==> src/rtl/loader_pkg.sv <==
// Shared types and constants for the serial program loader.
// The CHECK state exists only when LOADER_CHECKSUM_EN is defined.
package loader_pkg;

    typedef enum logic [2:0] {
        IDLE,
        COUNT,
        HI,
        LO
`ifdef LOADER_CHECKSUM_EN
        ,
        CHECK
`endif
    } loader_state_t;

    localparam logic [7:0] START_BYTE = 8'h55;

endpackage

==> src/rtl/loader_timeout.sv <==
// Inter-byte watchdog: counts idle cycles while enabled and flags expiry
// once TIMEOUT_CYCLES cycles pass without a kick.
module loader_timeout #(
    parameter int TIMEOUT_CYCLES = 1000000
) (
    input  logic clk,
    input  logic reset,
    input  logic enable,
    input  logic kick,
    output logic expired
);

    localparam int CNT_W = $clog2(TIMEOUT_CYCLES + 1);

    logic [CNT_W-1:0] cnt;

    always_ff @(posedge clk or posedge reset) begin
        if (reset) begin
            cnt <= '0;
        end else if (!enable || kick) begin
            cnt <= '0;
        end else if (!expired) begin
            cnt <= cnt + CNT_W'(1);
        end
    end

    // Fires on the TIMEOUT_CYCLES-th silent cycle so the FSM leaves on that edge.
    assign expired = enable && !kick && (cnt == CNT_W'(TIMEOUT_CYCLES - 1));

endmodule

==> src/rtl/program_loader.sv <==
// Byte-stream program loader: 0x55, count, then HI/LO pairs written to program memory.
// Optional trailing XOR checksum byte is enabled by defining LOADER_CHECKSUM_EN.
module program_loader
    import loader_pkg::*;
#(
    parameter int ADDR_WIDTH     = 8,
    parameter int DATA_WIDTH     = 12,
    parameter int TIMEOUT_CYCLES = 1000000
) (
    input  logic                  clk,
    input  logic                  reset,
    input  logic                  rx_valid,
    input  logic [7:0]            rx_data,
    output logic                  program_write,
    output logic [ADDR_WIDTH-1:0] program_addr,
    output logic [DATA_WIDTH-1:0] program_cmd,
    output logic                  core_halt,
    output logic                  load_done,
    output logic                  load_error
);

    loader_state_t         state, state_nxt;
    logic [ADDR_WIDTH-1:0] addr_nxt;
    logic [ADDR_WIDTH-1:0] n, n_nxt;
    logic [3:0]            hi_nib, hi_nib_nxt;
    logic [DATA_WIDTH-1:0] cmd_nxt;
    logic                  wr_nxt;
    logic                  done_nxt;
    logic                  err_nxt;
    logic                  expired;
`ifdef LOADER_CHECKSUM_EN
    logic [7:0]            chk, chk_nxt;
`endif

    loader_timeout #(
        .TIMEOUT_CYCLES(TIMEOUT_CYCLES)
    ) u_timeout (
        .clk    (clk),
        .reset  (reset),
        .enable (state != IDLE),
        .kick   (rx_valid),
        .expired(expired)
    );

    // Halt stays high through the final write, whose cycle is already spent in IDLE.
    assign core_halt = (state != IDLE) || program_write;

    always_ff @(posedge clk or posedge reset) begin
        if (reset) begin
            state         <= IDLE;
            program_addr  <= '0;
            program_cmd   <= '0;
            program_write <= 1'b0;
            load_done     <= 1'b0;
            load_error    <= 1'b0;
            n             <= '0;
            hi_nib        <= '0;
`ifdef LOADER_CHECKSUM_EN
            chk           <= '0;
`endif
        end else begin
            state         <= state_nxt;
            program_addr  <= addr_nxt;
            program_cmd   <= cmd_nxt;
            program_write <= wr_nxt;
            load_done     <= done_nxt;
            load_error    <= err_nxt;
            n             <= n_nxt;
            hi_nib        <= hi_nib_nxt;
`ifdef LOADER_CHECKSUM_EN
            chk           <= chk_nxt;
`endif
        end
    end

    always_comb begin
        state_nxt  = state;
        addr_nxt   = program_addr;
        n_nxt      = n;
        hi_nib_nxt = hi_nib;
        cmd_nxt    = program_cmd;
        wr_nxt     = 1'b0;
        done_nxt   = 1'b0;
        err_nxt    = load_error;
`ifdef LOADER_CHECKSUM_EN
        chk_nxt    = chk;
`endif

        // Address advances once the write pulse has been presented.
        if (program_write) begin
            addr_nxt = program_addr + ADDR_WIDTH'(1);
        end

        if (expired) begin
            state_nxt = IDLE;
            err_nxt   = 1'b1;
        end else if (rx_valid) begin
            case (state)
                IDLE: begin
                    if (rx_data == START_BYTE) begin
                        state_nxt = COUNT;
                        err_nxt   = 1'b0;
                        addr_nxt  = '0;
                        n_nxt     = '0;
`ifdef LOADER_CHECKSUM_EN
                        chk_nxt   = '0;
`endif
                    end
                end
                COUNT: begin
                    // Zero wraps through the decrement, giving 2^ADDR_WIDTH writes.
                    n_nxt     = ADDR_WIDTH'(rx_data);
                    state_nxt = HI;
                end
                HI: begin
                    hi_nib_nxt = rx_data[3:0];
`ifdef LOADER_CHECKSUM_EN
                    chk_nxt    = chk ^ rx_data;
`endif
                    state_nxt  = LO;
                end
                LO: begin
                    cmd_nxt = DATA_WIDTH'({hi_nib, rx_data});
                    wr_nxt  = 1'b1;
                    n_nxt   = n - ADDR_WIDTH'(1);
`ifdef LOADER_CHECKSUM_EN
                    chk_nxt = chk ^ rx_data;
`endif
                    if (n == ADDR_WIDTH'(1)) begin
`ifdef LOADER_CHECKSUM_EN
                        state_nxt = CHECK;
`else
                        state_nxt = IDLE;
                        done_nxt  = 1'b1;
`endif
                    end else begin
                        state_nxt = HI;
                    end
                end
`ifdef LOADER_CHECKSUM_EN
                CHECK: begin
                    if (rx_data == chk) begin
                        done_nxt = 1'b1;
                    end else begin
                        err_nxt  = 1'b1;
                    end
                    state_nxt = IDLE;
                end
`endif
                default: state_nxt = IDLE;
            endcase
        end
    end

endmodule

==> config.mk <==
export PLATFORM = ihp-sg13g2
export DESIGN_NAME = program_loader
export DESIGN_NICKNAME = d
export VERILOG_FILES = /design/src/rtl/loader_pkg.sv /design/src/rtl/loader_timeout.sv /design/src/rtl/program_loader.sv
export SDC_FILE = /design/constraint.sdc
export NUM_CORES = 1
export LEC_CHECK = 0
export ABC_AREA = 1
export ABC_CLOCK_PERIOD_IN_PS = 1400
export BUFFER_PORTS_ARGS = -buffer_cell sg13g2_buf_2
export CORE_UTILIZATION = 40
export CTS_CLUSTER_DIAMETER = 50
export DETAILED_ROUTE_END_ITERATION = 6
export PLACE_DENSITY_LB_ADDON = 0.25
export SYNTH_ARGS = -nofsm -noshare
export SYNTH_HDL_FRONTEND = slang
export SYNTH_SLANG_ARGS = --single-unit
==> constraint.sdc <==
create_clock -name clk -period 1.4 [get_ports clk]
set_clock_uncertainty 0.1 [all_clocks]
set_input_delay 0.07 -clock clk [delete_from_list [all_inputs] [get_ports clk]]
set_output_delay 0.07 -clock clk [all_outputs]
set_load 0.01 [all_outputs]
==> results of run 1 <==
where the power goes:
| group | internal, mW | switching [mW] |
|---|---|---|
| logic | 0.563 | 0.653 |
| registers | 2.88 | 0.195 |
| clock network | 0.938 | 0.500 |
per-layer routing:
| layer | wire, um | up-vias | global-route usage |
|---|---|---|---|
| Metal2 | 4550 | 1028 | 0.144 |
| Metal1 | - | 1294 | - |
| Metal5 | 0 | - | 0 |
| Metal4 | 97 | 0 | 0 |
| Metal3 | 3850 | 26 | 0.0990 |
worst max-delay path by stage:
stage | to | startpoint | cells past startpoint | slack [ps]
floorplan | u_timeout.cnt[19] | u_timeout.cnt[0] | 11 | -170
global placement | u_timeout.cnt[19] | u_timeout.cnt[1] | 10 | -100
detailed placement | u_timeout.cnt[19] | u_timeout.cnt[2] | 10 | -160
CTS | u_timeout.cnt[19] | u_timeout.cnt[1] | 10 | -160
global route | u_timeout.cnt[19] | u_timeout.cnt[1] | 10 | -290
finish | u_timeout.cnt[19] | u_timeout.cnt[1] | 10 | -130
cell type report:
cell class / count / area share
clock buffers: 25 / 0.0710
clock inverters: 7 / 0.00601
inverters: 52 / 0.0473
multi-input cells: 186 / 0.279
flip-flops and latches: 57 / 0.442
repair buffers: 108 / 0.154
through the flow:
stage	TNS [ps]	worst slack [ps]	power, mW	instance area [sq um]
final	-569	-134	5.73	6340
after global routing	-2510	-293	6.04	6340
after CTS	-1010	-161	5.75	6260
after detailed placement	-752	-161	4.27	5540
after global placement	-413	-101	4.24	5540
after floorplan	-651	-174	3.75	4810
sequential cells by signal (all words and copies together), names as in the netlist:
| signal | cells |
|---|---|
| hi_nib | 4 |
| n | 8 |
| state | 2 |
| program_write | 1 |
| u_timeout.cnt | 20 |
| load_error | 1 |
| program_addr | 8 |
| program_cmd | 12 |
| load_done | 1 |
cell usage after synthesis, types with 2 or more instances:
| cell type | instances |
|---|---|
| nor3_2 | 4 |
| nand3_1 | 12 |
| dfrbpq_1 | 57 |
| nor2b_1 | 3 |
| nand4_1 | 5 |
| nand2_1 | 28 |
| a21oi_1 | 18 |
| a22oi_1 | 7 |
| nor3_1 | 21 |
| buf_1 | 6 |
| inv_1 | 52 |
| and2_1 | 2 |
| o21ai_1 | 26 |
| mux2_1 | 6 |
| nor4_1 | 5 |
| nor2_1 | 43 |
logic make-up after synthesis:
kind of cell	after synthesis
compound gates	52
xor+xnor	1
buf+inv	58
flops	57
mux	6
simple gates	127
what timing repair did:
item	in CTS	in global routing
gates resized for setup	11	22
setup buffers	10	2
endpoints found under the hold margin	24	3
pin swaps	6	5
hold buffers	9	1
endpoints found under the setup margin	8	34
==> flow_summary_export.csv, run 1 <==
group,metric,value,unit
detailed_routing,vias,2348,
timing,max_freq,652,MHz
floorplanning,pin_count,35,
setup_path,critPathRequiredTime,1510,ps
timing,hold_ws,10.9,ps
setup_path,cp_data_arrival_time,1640,ps
floorplanning,fp.coreArea,11500,sq um
synth,syn_area,4810,sq um
setup_path,crit_type,"flip-flop to flip-flop",
synth,synthSimpleGateAreaFrac,0.224,
worst_hold_path,hold_path.class,"input port to asynchronous set/reset pin",
layout,n_antenna_cell,0,
timing,max-slew-margin-rel,0.863,
detailed_routing,wl_per_cell,19.6,um
status,violations,"fanout limit, setup timing",
clock_network,cts_buffers,17,
power_and_ir_drop,p_per_area,904,nW/um^2
job,maxCapViolCount,0,
setup_path,slowest_delay,190,ps
setup_path,timing.rr.start,"u_timeout.cnt[1]",
timing,finalHoldViolations,0,
synth,yosysUniqueCellTypes,22,
layout,fillers,662,
grt,grt_max_degree,17,
layout,drive_gt1_frac,0.223,
synth,synth_xor_area_frac,0.00302,
synth,synth_area_leaders,"dfrbpq_1 58%, nor2_1 6.5%, inv_1 5.9%",
clock_network,cts_root_buf,"buf_4",
floorplanning,initial_core_util,0.417,
synth,yosysWarnings,1,
synth,syn-num-nets,312,
setup_path,cp_num_buf_inv,0,
clock_network,clock_latency,330,ps
detailed_routing,route.detailed.drc,0,
setup_path,cp_top_family,"simple AND/OR/NAND/NOR gates",
detailed_routing,detail-route-antenna-nets,0,
setup_path,r2r-end,"u_timeout.cnt[19]",
setup_path,worstSetupStartpointType,"flip-flop",
synth,synth_compound_area_frac,0.101,
status,status,"finished, violations left",
floorplanning,dieArea,20900,sq um
place,gp_congestion,0.483,
synth,synth_area_per_cell,16.0,sq um
place,port_buffers,34,
detailed_routing,dr.pass1.iters,4,
layout,final_cell_mix,"61 x buf_1, 53 x dfrbpq_1, 50 x inv_1, 44 x buf_2, 40 x nor2_1",
clock_network,clk_pin_slew,30,ps
timing,post-route-period-util,1.10,
synth,synth_top_area_frac,0.581,
clock_network,clock_path_buffers,2,
synth,syn_inst,301,
clock_network,cts_tree,"done",
grt,grt_pass1_wl,14200,um
timing,slew_violations,0,
detailed_routing,drt_iter0_drc,100,
grt,grt_pass1_vias,2451,
place,placed_cells,389,
setup_path,crit_slowest_cell,"dfrbpq_2",
setup_path,path_cells,"nand2_2, nor3_2, nand4_1, nor3_2, nand3_1, nor3_2, nand3_1, nor3_2, nand3_1, a21oi_1",
floorplanning,die_w,145,um
floorplanning,n_tap_cell,0,
synth,synthFlopType,"dfrbpq_1",
detailed_routing,routed_wl,8510,um
synth,synth_mux_area_frac,0.0227,
floorplanning,fp.dieH,145,um
layout,finalNonFillerCells,435,
layout,fin_util,0.549,
clock_network,htree_levels,4,
layout,seqCellArea,2800,sq um
synth,yosysSeqAreaShare,0.581,
grt,antenna_found_initial,0,
clock_network,numClockSinks,57,
timing,layout_setup_ws,-134,ps
layout,multi_input_area,1770,sq um
setup_path,crit_fanout,4,
layout,area_growth,31.8,%
timing,finalSetupViolations,6,
timing,worst_pin_slew,345,ps
setup_path,worst_r2r_path_depth,10,
setup_path,r2r_setup_slack,-130,ps
timing,drv_fanout,1,
setup_path,crit_top_cell,"nor3_2",
timing,period_needed,1530,ps
power_and_ir_drop,total_leakage_power,358,nW
layout,num-nets-final,433,
layout,mostFrequentLayoutCell,"buf_1",
detailed_routing,viasPerCell,5.40,
power_and_ir_drop,irDropWorstVdd,7180,uV
place,hpwl,6440,um
grt,grt_overflow_total,0,
timing,rsz0062_at_grt,"true",
synth,ys_seq_elements,57,
synth,synth_comb_area_leader,"simple AND/OR/NAND/NOR gates",
floorplanning,rows,28,
setup_path,end_kind,"flip-flop",
grt,grtUsageTotal,0.0595,
synth,yosys.area.top_type,"dfrbpq_1",
(Power assumes the default switching activity.)
==> run 2, diff against run 1 <==
--- a/config.mk
+++ b/config.mk
@@ -8,6 +8,8 @@
 export ABC_AREA = 1
 export ABC_CLOCK_PERIOD_IN_PS = 1400
 export BUFFER_PORTS_ARGS = -buffer_cell sg13g2_buf_2
+export CELL_PAD_IN_SITES_DETAIL_PLACEMENT = 1
+export CELL_PAD_IN_SITES_GLOBAL_PLACEMENT = 1
 export CORE_UTILIZATION = 40
 export CTS_CLUSTER_DIAMETER = 50
 export DETAILED_ROUTE_END_ITERATION = 6
==> run 2 against run 1 <==
- via count is 2.5% higher
- combinational power hardly changed
- register-to-register slack worse by 90 ps
- critical endpoint unchanged
- largest cell class unchanged
- critical path depth stayed put
- the run still ends with fanout limit, setup timing unresolved
- first-iteration DRC count is 32% higher
- power is 0.91% lower
==> flow_summary_export.csv, run 2 (synthesized netlist as in run 1, its figures left out) <==
group,metric,value,unit
job,maxCapViolCount,0,
setup_path,cp_data_arrival_time,1730,ps
grt,grt_use_metal2,0.182,
layout,final_cell_mix,"54 x dfrbpq_1, 49 x inv_1, 44 x buf_2, 44 x buf_1, 40 x nor2_1",
clock_network,clk_pin_slew,30,ps
place,gp_congestion,0.476,
power_and_ir_drop,seqPwrFrac,0.542,
layout,regMostFlops,"u_timeout.cnt",
clock_network,numClockSinks,57,
grt,grt_max_degree,17,
setup_path,slowest_delay,190,ps
clock_network,cts_root_buf,"buf_4",
floorplanning,fp.dieH,145,um
grt,grtUsagemetal3,0.0987,
timing,hold_ws,139,ps
floorplanning,fp.coreArea,11500,sq um
grt,grtUsageTotal,0.0676,
floorplanning,n_tap_cell,0,
setup_path,cp-endpoint,"u_timeout.cnt[19]",
place,hpwl,7250,um
layout,drive_gt1_frac,0.227,
power_and_ir_drop,p_sw_frac,0.243,
timing,rsz0062_at_grt,"true",
layout,n_antenna_cell,0,
layout,fin_util,0.537,
layout,largest_reg_flops,20,
detailed_routing,wl_per_cell,23.4,um
setup_path,worstSetupStartpointType,"flip-flop",
timing,finalSetupViolations,20,
detailed_routing,detail-route-antenna-nets,0,
detailed_routing,drt_iter0_drc,132,
setup_path,path_cells,"nand2_2, nor3_2, nand4_1, nor3_2, nand3_1, nor3_2, nand3_1, nor3_2, nand3_1, a21oi_1",
grt,grt_overflow_total,0,
timing,slew_violations,0,
grt,grt_pass1_vias,2559,
layout,num-nets-final,425,
floorplanning,dieArea,20900,sq um
timing,post-route-period-util,1.16,
timing,finalHoldViolations,0,
detailed_routing,dr.pass1.iters,4,
setup_path,r2r_setup_slack,-220,ps
timing,worst_pin_slew,385,ps
power_and_ir_drop,switchingPower,1.38,mW
grt,grt.busiest_layer,"Metal2",
detailed_routing,routed_wl,9810,um
power_and_ir_drop,p_int,4.30,mW
grt,antenna_found_initial,0,
layout,reg_top3,"u_timeout.cnt (20), program_cmd (12)",
worst_hold_path,hold_depth,8,
setup_path,crit_top_cell,"nor3_2",
timing,max_freq,617,MHz
grt,grt_pass1_wl,16200,um
floorplanning,pin_count,35,
timing,period_needed,1620,ps
floorplanning,die_w,145,um
power_and_ir_drop,irDropWorstVdd,6820,uV
clock_network,clock_latency,330,ps
setup_path,crit_start,"u_timeout.cnt[1]",
setup_path,r2r-end,"u_timeout.cnt[19]",
setup_path,worst_r2r_path_depth,10,
detailed_routing,route.detailed.drc,0,
setup_path,timing.rr.start,"u_timeout.cnt[1]",
status,status,"finished, violations left",
layout,mostFrequentLayoutCell,"dfrbpq_1",
floorplanning,initial_core_util,0.417,
layout,fillers,788,
timing,max-slew-margin-rel,0.847,
power_and_ir_drop,p_comb_frac,0.218,
power_and_ir_drop,p_per_area,916,nW/um^2
status,violations,"fanout limit, setup timing",
power_and_ir_drop,total_leakage_power,328,nW
clock_network,htree_levels,4,
timing,setup_tns,-1300,ps
setup_path,crit_slowest_cell,"dfrbpq_2",
power_and_ir_drop,clkPwrFrac,0.241,
timing,drv_fanout,1,
setup_path,crit_type,"flip-flop to flip-flop",
detailed_routing,vias,2406,
setup_path,end_kind,"flip-flop",
clock_network,cts_tree,"done",
setup_path,crit_fanout,4,
detailed_routing,viasPerCell,5.74,
clock_network,cts_buffers,17,
clock_network,clock_path_buffers,2,
floorplanning,rows,28,
grt,metal4_usage,0,
place,port_buffers,34,
worst_hold_path,hold_path.class,"input port to flip-flop",
setup_path,critPathRequiredTime,1510,ps
layout,area_growth,28.9,%
timing,layout_setup_ws,-221,ps
[run 2: stage by stage]
stage          worst slack [ps]  total power, mW  instance area, sq um  cells
6_report                   -221             5.68                  6200    419
5_1_grt                    -325             6.01                  6200    419
4_1_cts                    -188             5.70                  6110    418
3_5_place_dp               -185             4.31                  5470    379
3_3_place_gp              -97.5             4.24                  5470    379
2_1_floorplan              -174             3.75                  4810    301
[run 2: worst min-delay path by stage]
stage,from,to
2_1_floorplan,rx_data[4],program_cmd[4]
3_3_place_gp,rx_data[4],program_cmd[4]
3_5_place_dp,rx_data[4],program_cmd[4]
4_1_cts,rx_data[7],state[1]
5_1_grt,rx_data[5],load_error
6_report,rx_data[5],load_error
[run 2: timing repair]
item	in CTS	in global routing
hold buffers	10	2
setup buffers	7	4
endpoints found under the hold margin	24	5
setup endpoints to repair	9	34
gates resized for setup	5	25
pin swaps	3	8
[run 2: layout make-up]
class / count / area (sq um) / area share
multi-input cells: 186 / 1740 / 0.281
clock inverters: 7 / 38.1 / 0.00615
flip-flops and latches: 57 / 2800 / 0.452
inverters: 52 / 305 / 0.0492
clock buffers: 17 / 392 / 0.0633
repair buffers: 100 / 920 / 0.148
[run 2: critical path, delay by kind of cell, from the launching register on]
kind	cells	cell delay [ps]
AO/OA/AOI/OAI	1	80
flip-flops	1	190
AND/OR/NAND/NOR	9	1120
[run 2: per-layer routing]
layer | vias up | wire length [um] | share of wire
Metal2 | 1112 | 5590 | 0.57
Metal1 | 1268 | - | -
Metal4 | 0 | 129 | 0.013
Metal3 | 26 | 4090 | 0.42
Metal5 | - | 0 | 0
[run 2: power by group through the flow]
| stage | registers [mW] | clock network (mW) | logic, mW |
|---|---|---|---|
| 3_5_place_dp | 3.10 | 0 | 1.21 |
| 3_3_place_gp | 3.08 | 0 | 1.16 |
| 2_1_floorplan | 3.12 | 0 | 0.636 |
| 6_report | 3.08 | 1.37 | 1.24 |
| 5_1_grt | 3.13 | 1.48 | 1.40 |
| 4_1_cts | 3.08 | 1.40 | 1.23 |
==> run 3, diff against run 2 <==
--- a/config.mk
+++ b/config.mk
@@ -14,6 +14,8 @@
 export CTS_CLUSTER_DIAMETER = 50
 export DETAILED_ROUTE_END_ITERATION = 6
 export PLACE_DENSITY_LB_ADDON = 0.25
+export RECOVER_POWER = 100
+export REMOVE_ABC_BUFFERS = 1
 export SYNTH_ARGS = -nofsm -noshare
 export SYNTH_HDL_FRONTEND = slang
 export SYNTH_SLANG_ARGS = --single-unit
==> run 3 against run 2 <==
- the flow finishes with violations (hold timing, fanout limit, setup timing)
- highest routed layer unchanged
- core utilization increased by 0.79 points
- register-to-register slack got worse by 30 ps
- clock power about the same
- combinational power about the same
- final area increased by 1.5%
- first-iteration DRC count decreased by 11%
- via count decreased by 0.33%
- routed wire length increased by 4.5%
- critical path type unchanged
- critical path depth increased by 2
==> flow_summary_export.csv, run 3 (synthesized netlist as in run 1, its figures left out) <==
group,metric,value,unit
timing,finalHoldViolations,5,
clock_network,cts_buffers,17,
timing,drv_fanout,1,
clock_network,clock_path_buffers,2,
setup_path,crit_fanout,2,
grt,metal4_usage,0,
grt,grt_overflow_total,0,
power_and_ir_drop,total_leakage_power,320,nW
timing,post-route-period-util,1.18,
timing,hold_ws,-3.65,ps
timing,slew_violations,0,
setup_path,slowest_delay,190,ps
grt,grt_use_metal2,0.187,
timing,setup_tns,-1430,ps
detailed_routing,route.detailed.drc,0,
setup_path,crit_type,"flip-flop to flip-flop",
setup_path,critPathRequiredTime,1510,ps
grt,grt.busiest_layer,"Metal2",
power_and_ir_drop,power,5.71,mW
grt,grt_max_degree,17,
floorplanning,fp.coreArea,11500,sq um
detailed_routing,routed_wl,10300,um
grt,antenna_found_initial,0,
power_and_ir_drop,irDropWorstVdd,8470,uV
grt,grt_pass1_wl,16500,um
timing,rsz0062_at_grt,"true",
grt,grt_pass1_vias,2592,
floorplanning,fp.dieH,145,um
timing,worst_pin_slew,358,ps
clock_network,clk_pin_slew,30,ps
layout,largest_reg_flops,20,
setup_path,cp_data_arrival_time,1760,ps
layout,drive_gt1_frac,0.174,
clock_network,clock_latency,340,ps
detailed_routing,wl_per_cell,23.8,um
grt,grtUsagemetal3,0.102,
place,placed_area,5500,sq um
timing,max_freq,607,MHz
clock_network,htree_levels,4,
timing,max-slew-margin-rel,0.857,
layout,n_antenna_cell,0,
layout,stdcell_area,6290,sq um
setup_path,crit_top_cell,"nor3_2",
power_and_ir_drop,p_per_area,908,nW/um^2
layout,reg_top3,"u_timeout.cnt (20), program_cmd (12)",
setup_path,path_cells,"inv_2, nor3_2, nand4_1, nor3_2, nand3_1, nor3_2, nand3_1, buf_2, nor2_2, and2_2, nor2_2, nor3_2",
floorplanning,initial_core_util,0.417,
setup_path,worstSetupStartpointType,"flip-flop",
layout,mostFrequentLayoutCell,"buf_1",
grt,grtUsageTotal,0.0696,
setup_path,end_kind,"flip-flop",
clock_network,numClockSinks,57,
timing,period_needed,1650,ps
detailed_routing,drt_iter0_drc,117,
detailed_routing,detail-route-antenna-nets,0,
floorplanning,n_tap_cell,0,
status,status,"finished, violations left",
layout,regMostFlops,"u_timeout.cnt",
layout,area_growth,30.8,%
layout,num-nets-final,437,
floorplanning,rows,28,
place,gp_congestion,0.497,
layout,fin_util,0.545,
timing,finalSetupViolations,14,
setup_path,crit_slowest_cell,"dfrbpq_1",
timing,layout_setup_ws,-248,ps
layout,finalNonFillerCells,431,
floorplanning,die_w,145,um
detailed_routing,viasPerCell,5.56,
floorplanning,dieArea,20900,sq um
clock_network,cts_root_buf,"buf_4",
detailed_routing,dr.pass1.iters,4,
place,pre_cts_ws,-241,ps
place,placed_cells,382,
floorplanning,pin_count,35,
status,violations,"hold timing, fanout limit, setup timing",
job,maxCapViolCount,0,
place,hpwl,7240,um
layout,final_cell_mix,"80 x buf_1, 53 x dfrbpq_1, 49 x inv_1, 38 x nor2_1, 26 x o21ai_1",
place,port_buffers,34,
detailed_routing,vias,2398,
clock_network,cts_tree,"done",
worst_hold_path,hold_path.class,"input port to asynchronous set/reset pin",
run 3: cell count changes in the layout (fill, tap and decap cells not counted):
cell | before | now
and2_2 | 0 | 1
buf_2 | 44 | 18
nand2_1 | 22 | 24
dfrbpq_2 | 3 | 4
nor3_2 | 5 | 7
buf_8 | 17 | 19
buf_1 | 44 | 80
nor2_2 | 4 | 6
nand2_2 | 7 | 5
nor3_1 | 20 | 18
and2_1 | 2 | 1
nor2_1 | 40 | 38
dfrbpq_1 | 54 | 53
run 3: report_power, final:
part	switching, mW	internal [mW]
Combinational	0.697	0.538
Clock	0.497	0.875
Sequential	0.218	2.88
run 3: routing by layer:
metal | wire length [um] | share of wire | vias to the layer above
Metal1 | - | - | 1292
Metal2 | 6020 | 0.59 | 1095
Metal3 | 4190 | 0.41 | 11
Metal4 | 44 | 0.0043 | 0
Metal5 | 0 | 0 | -
run 3: timing repair:
item | in CTS | in global routing
resized for setup | 11 | 26
endpoints found under the setup margin | 12 | 36
pin swaps | 2 | 14
setup buffers | 10 | 9
hold endpoints to repair | 23 | 5
hold buffers | 10 | 2
run 3: worst max-delay path, delay by kind of cell, from the launching register on:
| family | cells | cell delay [ps] |
|---|---|---|
| flip-flops | 1 | 190 |
| AND/OR/NAND/NOR | 10 | 1080 |
| buffers and inverters | 2 | 170 |
run 3: final timing paths:
check	start	slack, ps	depth (start not counted)	end
min reg2reg	hi_nib[1]	190	2	hi_nib[1]
max in group asynchronous	reset	650	4	u_timeout.cnt[10]
max	u_timeout.cnt[3]	-250	12	u_timeout.cnt[17]
min in group clk	rx_data[7]	170	9	state[0]
max reg2reg	u_timeout.cnt[3]	-250	12	u_timeout.cnt[17]
min	reset	-4	2	program_cmd[11]
run 3: layout make-up:
| type | instances | area (sq um) |
|---|---|---|
| Fill cell | 807 | 5250 |
| Clock buffer | 17 | 392 |
| Inverter | 52 | 305 |
| Multi-Input combinational cell | 186 | 1760 |
| Clock inverter | 7 | 38.1 |
| Timing Repair Buffer | 112 | 992 |
| Sequential cell | 57 | 2800 |
